===== src/rtl/rv16_ex_stage.sv =====
// rv16_ex_stage: execute-stage pipeline wrapper around the RV16 ALU.
//
// Decoded instructions are captured into an ID/EX register (stage 1).
// From there the stage drives the external ALU's operand and opcode ports.
// Operands are forwarded from the EX/MEM entry when it writes a source
// register. Conditional branches are resolved from the ALU compare result.
// ALU result, flags, rd, the branch decision and the branch target are
// registered into an EX/MEM register (stage 2). Both sides use valid/ready.
//
// Ports:
//   i_clk, i_rst_n           clock, async active-low reset
//   i_flush                  squash the ID/EX instruction
//   i_valid / o_ready        upstream handshake
//   i_pc .. i_wb_en          decoded instruction fields
//   o_alu_a/o_alu_b/o_alu_op ALU drive (combinational from ID/EX)
//   i_alu_result/zero/ovf/c  ALU response
//   o_valid / i_ready        downstream handshake
//   o_result .. o_branch_target  registered EX/MEM contents
module rv16_ex_stage #(
  parameter int XLEN = 32,
  parameter int RW   = 5
) (
  input  logic            i_clk,
  input  logic            i_rst_n,
  input  logic            i_flush,
  input  logic            i_valid,
  output logic            o_ready,
  input  logic [XLEN-1:0] i_pc,
  input  logic [XLEN-1:0] i_rs1_val,
  input  logic [XLEN-1:0] i_rs2_val,
  input  logic [XLEN-1:0] i_imm,
  input  logic            i_use_imm,
  input  logic [3:0]      i_alu_op,
  input  logic            i_is_branch,
  input  logic [2:0]      i_br_cond,
  input  logic [RW-1:0]   i_rs1_addr,
  input  logic [RW-1:0]   i_rs2_addr,
  input  logic [RW-1:0]   i_rd_addr,
  input  logic            i_wb_en,
  output logic [XLEN-1:0] o_alu_a,
  output logic [XLEN-1:0] o_alu_b,
  output logic [3:0]      o_alu_op,
  input  logic [XLEN-1:0] i_alu_result,
  input  logic            i_alu_zero,
  input  logic            i_alu_overflow,
  input  logic            i_alu_carry,
  output logic            o_valid,
  input  logic            i_ready,
  output logic [XLEN-1:0] o_result,
  output logic [RW-1:0]   o_rd_addr,
  output logic            o_wb_en,
  output logic            o_overflow,
  output logic            o_carry,
  output logic            o_branch_taken,
  output logic [XLEN-1:0] o_branch_target
);

  localparam logic [3:0] OP_SUB  = 4'b1000;
  localparam logic [3:0] OP_SLT  = 4'b0010;
  localparam logic [3:0] OP_SLTU = 4'b0011;

  // ID/EX register
  logic            s1_valid_q, s1_valid_d;
  logic [XLEN-1:0] s1_pc_q, s1_rs1_val_q, s1_rs2_val_q, s1_imm_q;
  logic            s1_use_imm_q, s1_is_branch_q, s1_wb_en_q;
  logic [3:0]      s1_alu_op_q;
  logic [2:0]      s1_br_cond_q;
  logic [RW-1:0]   s1_rs1_addr_q, s1_rs2_addr_q, s1_rd_addr_q;

  // EX/MEM register
  logic            s2_valid_q, s2_valid_d;
  logic [XLEN-1:0] s2_result_q, s2_target_q;
  logic [RW-1:0]   s2_rd_addr_q;
  logic            s2_wb_en_q, s2_overflow_q, s2_carry_q, s2_taken_q;

  logic            s2_free, s1_adv, accept;
  logic            fwd_a, fwd_b;
  logic [XLEN-1:0] rs1_op, rs2_op, target;
  logic            taken;

  assign s2_free = !s2_valid_q || i_ready;
  assign s1_adv  = s1_valid_q && s2_free;
  assign o_ready = !i_flush && (!s1_valid_q || s1_adv);
  assign accept  = i_valid && o_ready;

  always_comb begin
    s1_valid_d = s1_valid_q;
    if (accept)                 s1_valid_d = 1'b1;
    else if (i_flush || s1_adv) s1_valid_d = 1'b0;
  end

  always_comb begin
    s2_valid_d = s2_valid_q;
    if (s1_adv)                      s2_valid_d = 1'b1;
    else if (s2_valid_q && i_ready)  s2_valid_d = 1'b0;
  end

  // ---- Stage 1 (ID/EX): forwarding, ALU drive, branch resolution ----
  // Only the EX/MEM entry can forward; it holds the immediately older
  // instruction, whose result is not yet in the register file.
  assign fwd_a  = s2_valid_q && s2_wb_en_q && (s2_rd_addr_q != '0) &&
                  (s2_rd_addr_q == s1_rs1_addr_q);
  assign fwd_b  = s2_valid_q && s2_wb_en_q && (s2_rd_addr_q != '0) &&
                  (s2_rd_addr_q == s1_rs2_addr_q);
  assign rs1_op = fwd_a ? s2_result_q : s1_rs1_val_q;
  assign rs2_op = fwd_b ? s2_result_q : s1_rs2_val_q;

  assign o_alu_a = rs1_op;
  assign target  = s1_pc_q + s1_imm_q;

  // Branches always compare rs1 against rs2; the compare opcode is chosen
  // from the condition, and the decision reads zero or result bit 0.
  always_comb begin
    o_alu_b  = s1_use_imm_q ? s1_imm_q : rs2_op;
    o_alu_op = s1_alu_op_q;
    taken    = 1'b0;
    if (s1_is_branch_q) begin
      o_alu_b = rs2_op;
      case (s1_br_cond_q)
        3'b000: begin o_alu_op = OP_SUB;  taken = i_alu_zero;        end
        3'b001: begin o_alu_op = OP_SUB;  taken = !i_alu_zero;       end
        3'b100: begin o_alu_op = OP_SLT;  taken = i_alu_result[0];   end
        3'b101: begin o_alu_op = OP_SLT;  taken = !i_alu_result[0];  end
        3'b110: begin o_alu_op = OP_SLTU; taken = i_alu_result[0];   end
        3'b111: begin o_alu_op = OP_SLTU; taken = !i_alu_result[0];  end
        default: begin o_alu_op = OP_SUB; taken = 1'b0;              end
      endcase
    end
  end

  always_ff @(posedge i_clk or negedge i_rst_n) begin
    if (!i_rst_n) begin
      s1_valid_q     <= 1'b0;
      s1_pc_q        <= '0;
      s1_rs1_val_q   <= '0;
      s1_rs2_val_q   <= '0;
      s1_imm_q       <= '0;
      s1_use_imm_q   <= 1'b0;
      s1_alu_op_q    <= '0;
      s1_is_branch_q <= 1'b0;
      s1_br_cond_q   <= '0;
      s1_rs1_addr_q  <= '0;
      s1_rs2_addr_q  <= '0;
      s1_rd_addr_q   <= '0;
      s1_wb_en_q     <= 1'b0;
    end else begin
      s1_valid_q <= s1_valid_d;
      if (accept) begin
        s1_pc_q        <= i_pc;
        s1_rs1_val_q   <= i_rs1_val;
        s1_rs2_val_q   <= i_rs2_val;
        s1_imm_q       <= i_imm;
        s1_use_imm_q   <= i_use_imm;
        s1_alu_op_q    <= i_alu_op;
        s1_is_branch_q <= i_is_branch;
        s1_br_cond_q   <= i_br_cond;
        s1_rs1_addr_q  <= i_rs1_addr;
        s1_rs2_addr_q  <= i_rs2_addr;
        s1_rd_addr_q   <= i_rd_addr;
        s1_wb_en_q     <= i_wb_en;
      end
    end
  end

  // ---- Stage 2 (EX/MEM): registered result, held while stalled ----
  always_ff @(posedge i_clk or negedge i_rst_n) begin
    if (!i_rst_n) begin
      s2_valid_q    <= 1'b0;
      s2_result_q   <= '0;
      s2_target_q   <= '0;
      s2_rd_addr_q  <= '0;
      s2_wb_en_q    <= 1'b0;
      s2_overflow_q <= 1'b0;
      s2_carry_q    <= 1'b0;
      s2_taken_q    <= 1'b0;
    end else begin
      s2_valid_q <= s2_valid_d;
      if (s1_adv) begin
        s2_result_q   <= i_alu_result;
        s2_target_q   <= target;
        s2_rd_addr_q  <= s1_rd_addr_q;
        // Writes to x0 are dropped here so later forwarding never sees them.
        s2_wb_en_q    <= s1_wb_en_q && (s1_rd_addr_q != '0);
        s2_overflow_q <= i_alu_overflow;
        s2_carry_q    <= i_alu_carry;
        s2_taken_q    <= taken;
      end
    end
  end

  assign o_valid         = s2_valid_q;
  assign o_result        = s2_result_q;
  assign o_rd_addr       = s2_rd_addr_q;
  assign o_wb_en         = s2_wb_en_q;
  assign o_overflow      = s2_overflow_q;
  assign o_carry         = s2_carry_q;
  assign o_branch_taken  = s2_taken_q;
  assign o_branch_target = s2_target_q;

endmodule


===== config.mk =====
export PLATFORM = asap7
export DESIGN_NAME = rv16_ex_stage
export DESIGN_NICKNAME = d
export VERILOG_FILES = /design/src/rtl/rv16_ex_stage.sv
export SDC_FILE = /design/constraint.sdc
export NUM_CORES = 1
export LEC_CHECK = 0
export BUFFER_PORTS_ARGS = -buffer_cell BUFx2_ASAP7_75t_R
export CAP_MARGIN = 0
export CORE_ASPECT_RATIO = 1.2
export CORE_MARGIN = 1.2
export CORE_UTILIZATION = 45
export CORNER = TC
export DETAILED_ROUTE_END_ITERATION = 7
export GPL_TIMING_DRIVEN = 0
export PLACE_DENSITY = 0.72
export SYNTH_ARGS = -nofsm -noshare
export SYNTH_HDL_FRONTEND = slang
export SYNTH_SLANG_ARGS = --single-unit
export TNS_END_PERCENT = 1

===== constraint.sdc =====
# times in ps, capacitances in fF
create_clock -name i_clk -period 516 [get_ports i_clk]
set_input_delay 77.4 -clock i_clk [delete_from_list [all_inputs] [get_ports i_clk]]
set_output_delay 77.4 -clock i_clk [all_outputs]
set_load 5 [all_outputs]

; ---- After elaboration in Yosys (flattened, before gate mapping)
; Index checks and enable logic that the tools add are counted.
[op_classes]
add_sub_neg = 1
n_eq_ne = 7
muxes = 12
reduce_logical = 26
[op_table]
columns = operator, n
row1 = 32-bit two-way mux, 4
row2 = 32-bit adder, 1
row3 = "3-bit equality test, second input constant", 4
row4 = 5-bit equality test, 2
row5 = 5-bit nonzero test, 2
row6 = 1-bit logical AND, 9
row7 = 4-bit one-hot mux with 2 select lines, 1
row8 = 2-bit OR reduction, 4
row9 = 1-bit logical NOT, 5
row10 = 1-bit two-way mux, 5
row11 = 4-bit two-way mux, 1
row12 = 1-bit one-hot mux with 4 select lines, 1
row13 = 2-bit nonzero test, 2
row14 = "3-bit by 1-bit equality test with 1-bit output, second input constant", 1
row15 = 3-bit logical NOT, 1
row16 = 1-bit logical OR, 3
[word_totals]
register_bits = 228

; ---- Logic depth before layout (Yosys ltp)
; Gate-level depths: netlist of run 1.
[depth]
ltp_word = 7
ltp_mapped = 9
ltp_nobuf = 9

; ---- Worst setup path after synthesis of run 1
; No wires, ideal clock.
[synth_path]
path_kind = register to output
start = register s2_rd_addr_q[3], in the netlist o_rd_addr[3]
end = output port o_alu_a[10]
arrival_time_ps = 292.6
required_ps = 438.6
path_slack_ps = 146.0
stages_incl_launch_ff = 8
path_buffers = 2
cell_sequence = DFFASRHQNx1 > AND5x1 > OR3x1 > OR4x1 > BUFx2 > BUFx2 > NAND2x1 > OA21x2
[synth_via]
elab_chain_len = 4
word_cells_on_any_way = 5
[synth_rtl]
columns = item, line_no
row1 = start: declaration, 73  ; logic [RW-1:0] s2_rd_addr_q;
row2 = start signal: assignment, 181  ; s2_rd_addr_q <= s1_rd_addr_q;
row3 = 5-bit nonzero test, 101  ; assign fwd_a = s2_valid_q && s2_wb_en_q && (s2_rd_addr_q != '0) &&
row4 = 1-bit logical AND, 101
row5 = 1-bit logical AND *, 101
row6 = 32-bit two-way mux *, 105  ; assign rs1_op = fwd_a ? s2_result_q : s1_rs1_val_q;
row7 = end: declaration, 40  ; output logic [XLEN-1:0] o_alu_a,
; Every way passes the cells marked *; elsewhere a longest branch is shown, timed or not.

; ---- Final worst setup path of run 1
[layout_path]
start = register s2_rd_addr_q[0], in the netlist o_rd_addr[0]
end = output port o_alu_b[29]
[layout_via]
elab_chain_len = 6
word_cells_on_any_way = 7
[layout_rtl]
columns = item, line_no
row1 = 5-bit nonzero test, 103  ; assign fwd_b = s2_valid_q && s2_wb_en_q && (s2_rd_addr_q != '0) &&
row2 = 1-bit logical AND, 103
row3 = 1-bit logical AND *, 103
row4 = 32-bit two-way mux *, 106  ; assign rs2_op = fwd_b ? s2_result_q : s1_rs2_val_q;
row5 = 32-bit two-way mux, 114  ; o_alu_b = s1_use_imm_q ? s1_imm_q : rs2_op;
row6 = 32-bit two-way mux *, 117  ; if (s1_is_branch_q) begin
row7 = end: declaration, 41  ; output logic [XLEN-1:0] o_alu_b,
; Marked as above.

==> results.yml, run 1 <==
run_status:
  status: "finished, final reports clean"
worst_setup_path:
  required_ps: 439
  crit_path_max_fanout: 10
  worstReg2RegStart: "s1_imm_q[0]"
  worst_setup_path_end_kind: "primary output"
  cp-start-kind: "flip-flop"
  critical-path-max-stage-delay_ps: 78
  crit_chain: "XOR2x2, OR5x1, OR2x2, BUFx3, AND2x2, AO221x1, OAI21x1, BUFx2"
  worstSetupPathType: "flip-flop to primary output"
  r2r_slack_ps: 106
  arrival_ps: 428
  slowest_stage: "DFFASRHQNx1"
  r2r-end: "o_branch_target[30]"
  reg2reg_depth: 9
route:
  route.vias.total: 15013
  detail-route-antenna-nets: 0
  drtIter0Drc: 248
  drc: 0
  vias_per_cell: 6.986
  wl_per_cell_um: 2.483
  dr.pass1.iters: 4
  totalWireLength_mm: 5.335
synth:
  synth_area_per_cell_um2: 0.1424
  synth_ff_type: "DFFASRHQNx1"
  netlist_area_um2: 198.0
  synth-seq-cells: 228
  post_synth_num_cell_types: 44
  async_flop_share_pct: 100.0
  synthCells: 1390
  synth-seq-area-share_pct: 43.65
  ys_warn_count: 1
sta:
  min_period_ps: 505.6
  timing.fmax_ghz: 1.978
  setup_violations: 0
  finalSetupTns_ps: 0
  hold_viol_final: 0
  worst_clock_skew_ps: 7.200
  final.period_utilization_pct: 97.98
  rsz0062_at_grt: "no"
  maxSlewViolCount: 0
  tightest_slew_ps: 183.8
  relSlewSlack_pct: 42.56
clocking:
  cts_tree: "built"
  clk_latency_ps: 83
  cts_max_level: 1
  numCtsBuffers: 14
  clock-sinks: 228
  clk_pin_slew_ps: 19
  cts_buffer_depth: 3
  cts-root-buf: "BUFx8"
min_path:
  hold_class: "input pin to flip-flop"
  hold_depth: 2
  min_from: "i_ready"
  holdPathEnd: "o_valid"
power:
  power.density_nw_per_um2: 7983
  peakVddDrop_mv: 2.524
  finalPower_mw: 1.952
  leakage_nw: 164.8
floorplan:
  die_w_um: 21.55
  core_um2: 432.3
  die_y_um: 25.38
  io_pins: 336
  start_util_pct: 45.80
  rows: 84
  dieArea_um2: 546.8
final_layout:
  fin_util_pct: 56.55
  final_nets: 2167
  fin_area_um2: 244.5
  drive_gt1_share_pct: 39.22
  num_antenna_cells: 0
  area_delta_synth_final_pct: 23.48
grt:
  grt_first_pass_wirelength_mm: 7.875
  grt_start_max_net_pins: 82
  grt_pass1_vias: 14097
  grt_usage_pct: 11.50
  overflow: 0
placement:
  placed_area_um2: 238.6
  gp_congestion: 0.5884
  port_buffers: 335
  dp_hpwl_mm: 4.426
job:
  drv_cap: 0
[per-stage QoR]
| stage | cells | hold slack [ps] | setup WS [ps] |
|---|---|---|---|
| final | 2149 | 6.248 | 10.42 |
| after global routing | 2149 | 4.257 | 0.4902 |
| after CTS | 2147 | 0.5829 | 2.083 |
| after detailed placement | 2123 | 60.48 | 85.81 |
| after global placement | 2120 | 60.97 | 3.690 |
| after floorplan | 1617 | 56.24 | 146.0 |
[layout by cell type (no fill, tap or decap), types with 16 or more instances in the layout]
cell type and instances:
OR2x2 31, AO221x1 35, BUFx2 409, AO21x1 204, OR3x1 24, NOR2x1 171
XOR2x2 39, BUFx3 21, AND2x2 95, OA21x2 80, NAND2x1 92, TIEHIx1 228
XNOR2x2 26, AND4x1 16, MAJx2 17, OAI21x1 51, INVx1 90, DFFASRHQNx1 228
[cells by family after synthesis]
family                   after synthesis  share of synthesized area [%]
XOR/XNOR                              72                          5.884
adder cells (fa/ha/maj)               18                          1.230
buffers and inverters                184                          5.523
AO/OA/AOI/OAI                        424                          22.72
other                                  1                        0.02209
AND/OR/NAND/NOR                      463                          20.97
flip-flops                           228                          43.65
[report_power, final]
part	switching, mW	internal (mW)
Combinational	0.492	0.409
Clock	0.187	0.205
Sequential	0.0875	0.572
[routing by layer]
| metal | up-vias | wire length [um] | part of all wire, % | GRT usage [%] |
|---|---|---|---|---|
| M7 | - | 0 | 0 | 0 |
| M6 | 0 | 0 | 0 | 0 |
| M5 | 0 | 251 | 4.7 | 3.393 |
| M4 | 223 | 669 | 13 | 4.806 |
| M3 | 1040 | 2680 | 50 | 24.48 |
| M2 | 8165 | 1733 | 32 | 23.47 |
| M1 | 5585 | - | - | - |
[cell usage after synthesis (2+ instances only)]
cell type	count	area [um^2]
AND2x2	95	8.311
AND3x1	13	1.137
AND4x1	16	1.633
AND5x1	2	0.2333
AO211x2	3	0.6998
AO21x1	204	17.85
AO221x1	35	5.103
AO22x1	2	0.2624
AOI211x1	6	1.050
AOI21x1	12	1.400
BUFx2	88	6.415
BUFx3	5	0.4374
DFFASRHQNx1	228	86.43
INVx1	90	3.937
MAJx2	17	2.231
NAND2x1	92	8.048
NAND3x1	4	0.6415
NOR2x1	171	14.96
NOR3x1	3	0.4811
OA211x2	12	1.400
OA21x2	80	8.165
OA22x2	8	1.166
OA31x2	2	0.4374
OAI21x1	51	5.949
OR2x2	31	2.712
OR3x1	24	2.100
OR4x1	8	0.8165
OR5x1	3	0.3499
XNOR2x1	7	1.225
XNOR2x2	26	4.170
XOR2x2	39	6.255
[final cells by class]
| type | count | area (um^2) |
|---|---|---|
| inverters | 90 | 3.937 |
| flip-flops and latches | 228 | 86.43 |
| clock inverters | 4 | 0.4228 |
| tie cells | 228 | 9.973 |
| clock buffers | 20 | 4.972 |
| plain buffers | 94 | 7.159 |
| multi-input cells | 977 | 100.6 |
| fillers | 2310 | 187.8 |
| repair buffers | 340 | 26.11 |
| well taps | 168 | 4.899 |
[worst max path at each step]
stage,startpoint,endpoint,slack (ps)
floorplan,o_rd_addr[3],o_alu_a[10],146
global placement,i_rst_n,s1_rs1_val_q[24],4
detailed placement,o_rd_addr[3],o_alu_a[27],86
CTS,o_rd_addr[3],o_alu_a[27],2
global route,o_rd_addr[0],o_alu_b[29],0.5
finish,o_rd_addr[0],o_alu_b[29],10
[worst max-delay path, delay by kind of cell, from the launching register on]
family	cells	cell delay [ps]
AO/OA/AOI/OAI	2	47
XOR/XNOR	1	38
buffers and inverters	2	63
flip-flops	1	78
AND/OR/NAND/NOR	3	115
[flip-flops by register name, summed over array words and instances, names as in the netlist, 3 cells and up]
name	count
o_branch_target	32
o_rd_addr	5
o_result	32
s1_alu_op_q	4
s1_br_cond_q	3
s1_imm_q	32
s1_pc_q	32
s1_rd_addr_q	5
s1_rs1_addr_q	5
s1_rs1_val_q	32
s1_rs2_addr_q	5
s1_rs2_val_q	32
[what timing repair did]
action,CTS,global route
endpoints found under the hold margin,0,1
setup buffers,0,1
setup endpoints to repair,17,58
hold buffers,0,1
resized for setup,3,16
pin swaps,0,1
cloned,0,0
No activity file was read; power rests on OpenSTA's default activity.
==> run 2, diff against run 1 <==
CORE_UTILIZATION = 35   (was 45)
PLACE_DENSITY = 0.6   (was 0.72)
==> results.yml, run 2 (synthesized netlist as in run 1, its figures left out) <==
final_layout:
  drive_gt1_share_pct: 39.19
  final_common_cell: "BUFx2"
  area_delta_synth_final_pct: 23.74
  final_nets: 2166
  instances_no_fill: 2170
  register_area_um2: 86.43
  fin_area_um2: 245.0
  final_cell_mix: "BUFx2 (409), DFFASRHQNx1 (228), TIEHIx1 (228), AO21x1 (204), NOR2x1 (171)"
  multi_input_area_um2: 100.6
  fillers: 2935
  num_antenna_cells: 0
placement:
  dp_hpwl_mm: 4.697
  port_buffers: 335
  placed_area_um2: 238.9
  gp_congestion: 0.5813
  placed_cells: 2144
  dpl_worst_slack_ps: 80.35
route:
  dr.pass1.iters: 4
  routed-wl-m3_mm: 2.734
  drtIter0Drc: 328
  drc: 0
  detail-route-antenna-nets: 0
  dr_wl_m4_um: 621
  wl_per_cell_um: 2.601
  totalWireLength_mm: 5.644
  vias_per_cell: 6.896
  route.vias.total: 14964
  wl_m2_mm: 1.984
power:
  peakVddDrop_mv: 2.890
  leakage_nw: 164.6
  finalPower_mw: 1.971
  power.density_nw_per_um2: 8045
sta:
  final.period_utilization_pct: 97.72
  timing.fmax_ghz: 1.983
  worst_clock_skew_ps: 8.394
  maxSlewViolCount: 0
  relSlewSlack_pct: 35.18
  min_period_ps: 504.2
  setup_violations: 0
  tightest_slew_ps: 207.4
  hold_viol_final: 0
  whs_ps: 4.745
  fin_ws_ps: 11.77
worst_setup_path:
  r2r_slack_ps: 107
  arrival_ps: 427
  crit_path_max_fanout: 10
  worstSetupPathType: "flip-flop to primary output"
  cp-start-kind: "flip-flop"
  worst_setup_path_end_kind: "primary output"
  required_ps: 439
floorplan:
  rows: 95
  dieArea_um2: 686.1
  core_um2: 555.4
  io_pins: 336
  die_w_um: 24.11
  start_util_pct: 35.65
  die_y_um: 28.45
clocking:
  cts-root-buf: "BUFx8"
  clk_latency_ps: 83
  cts_max_level: 1
  clock-sinks: 228
  cts_tree: "built"
  numCtsBuffers: 15
  cts_buffer_depth: 3
  clk_pin_slew_ps: 16
  post-cts-setup-buffer-count: 0
grt:
  overflow: 0
  grt_usage_pct: 9.604
  grt_first_pass_wirelength_mm: 8.201
  grt_start_max_net_pins: 89
  grt_pass1_vias: 13913
job:
  drv_cap: 0
min_path:
  hold_class: "input pin to asynchronous set/reset pin"
run_status:
  status: "finished, final reports clean"
[run 2: cell count changes in the layout (fill, tap and decap cells not counted)]
cell | before | now
BUFx24 | 3 | 2
INVx8 | 1 | 0
BUFx3 | 21 | 18
BUFx4f | 2 | 3
BUFx8 | 4 | 6
INVx4 | 1 | 0
BUFx10 | 1 | 3
BUFx6f | 2 | 1
INVx3 | 1 | 2
[run 2: critical path, stage by stage, from the launching register on]
cell and delay [ps]:
DFFASRHQNx1 77, XOR2x2 38, OR5x1 57, OR2x2 38, BUFx3 31, AND2x2 23, AO221x1 33, OAI21x1 12
BUFx2 33
[run 2: per-stage QoR]
stage	setup TNS, ps	util, %
2_1_floorplan	0	-
3_3_place_gp	-158.3	42.83
3_5_place_dp	0	43.01
4_1_cts	-13.79	44.05
5_1_grt	0	44.11
6_report	0	44.11
[run 2: final timing paths]
check	from	to	cells past startpoint
max	o_rd_addr[1]	o_alu_b[18]	8
max reg2reg	s1_imm_q[0]	o_branch_target[30]	9
max in group asynchronous	i_rst_n	s1_rs1_val_q[28]	2
min in group i_clk	i_ready	o_valid	2
min reg2reg	o_wb_en	o_wb_en	1
min	i_rst_n	o_overflow	1
[run 2: report_power, final]
group	leakage [nW]	internal [mW]	total [mW]	switching [mW]
logic	116	0.407	0.901	0.494
registers	39.6	0.572	0.660	0.0875
clock network	8.70	0.223	0.410	0.187
total	165	1.20	1.97	0.768
[run 2: final cells by class]
cell class	count	share of cell area, %
sequential	228	35.28
tie	228	4.070
tap	190	2.261
timing repair buffer	338	10.45
inverter	90	1.607
clock buffer	22	2.238
multi-input combinational	977	41.06
buffer	94	2.934
clock inverter	3	0.1071
[run 2: repair_timing]
item                                    in CTS  in global routing
endpoints found under the setup margin      27                 58
pin swaps                                    0                  1
hold buffers                                 0                  1
resized for setup                            2                 17
endpoints found under the hold margin        0                  1
[run 2: metal layers]
| metal | GRT usage [%] | up-vias | part of all wire [%] |
|---|---|---|---|
| M6 | 0 | 2 | 0 |
| M1 | - | 5585 | - |
| M2 | 20.08 | 8222 | 35 |
| M7 | 0 | - | 0 |
| M3 | 19.97 | 953 | 48 |
| M4 | 3.930 | 200 | 11 |
| M5 | 3.010 | 2 | 5.4 |
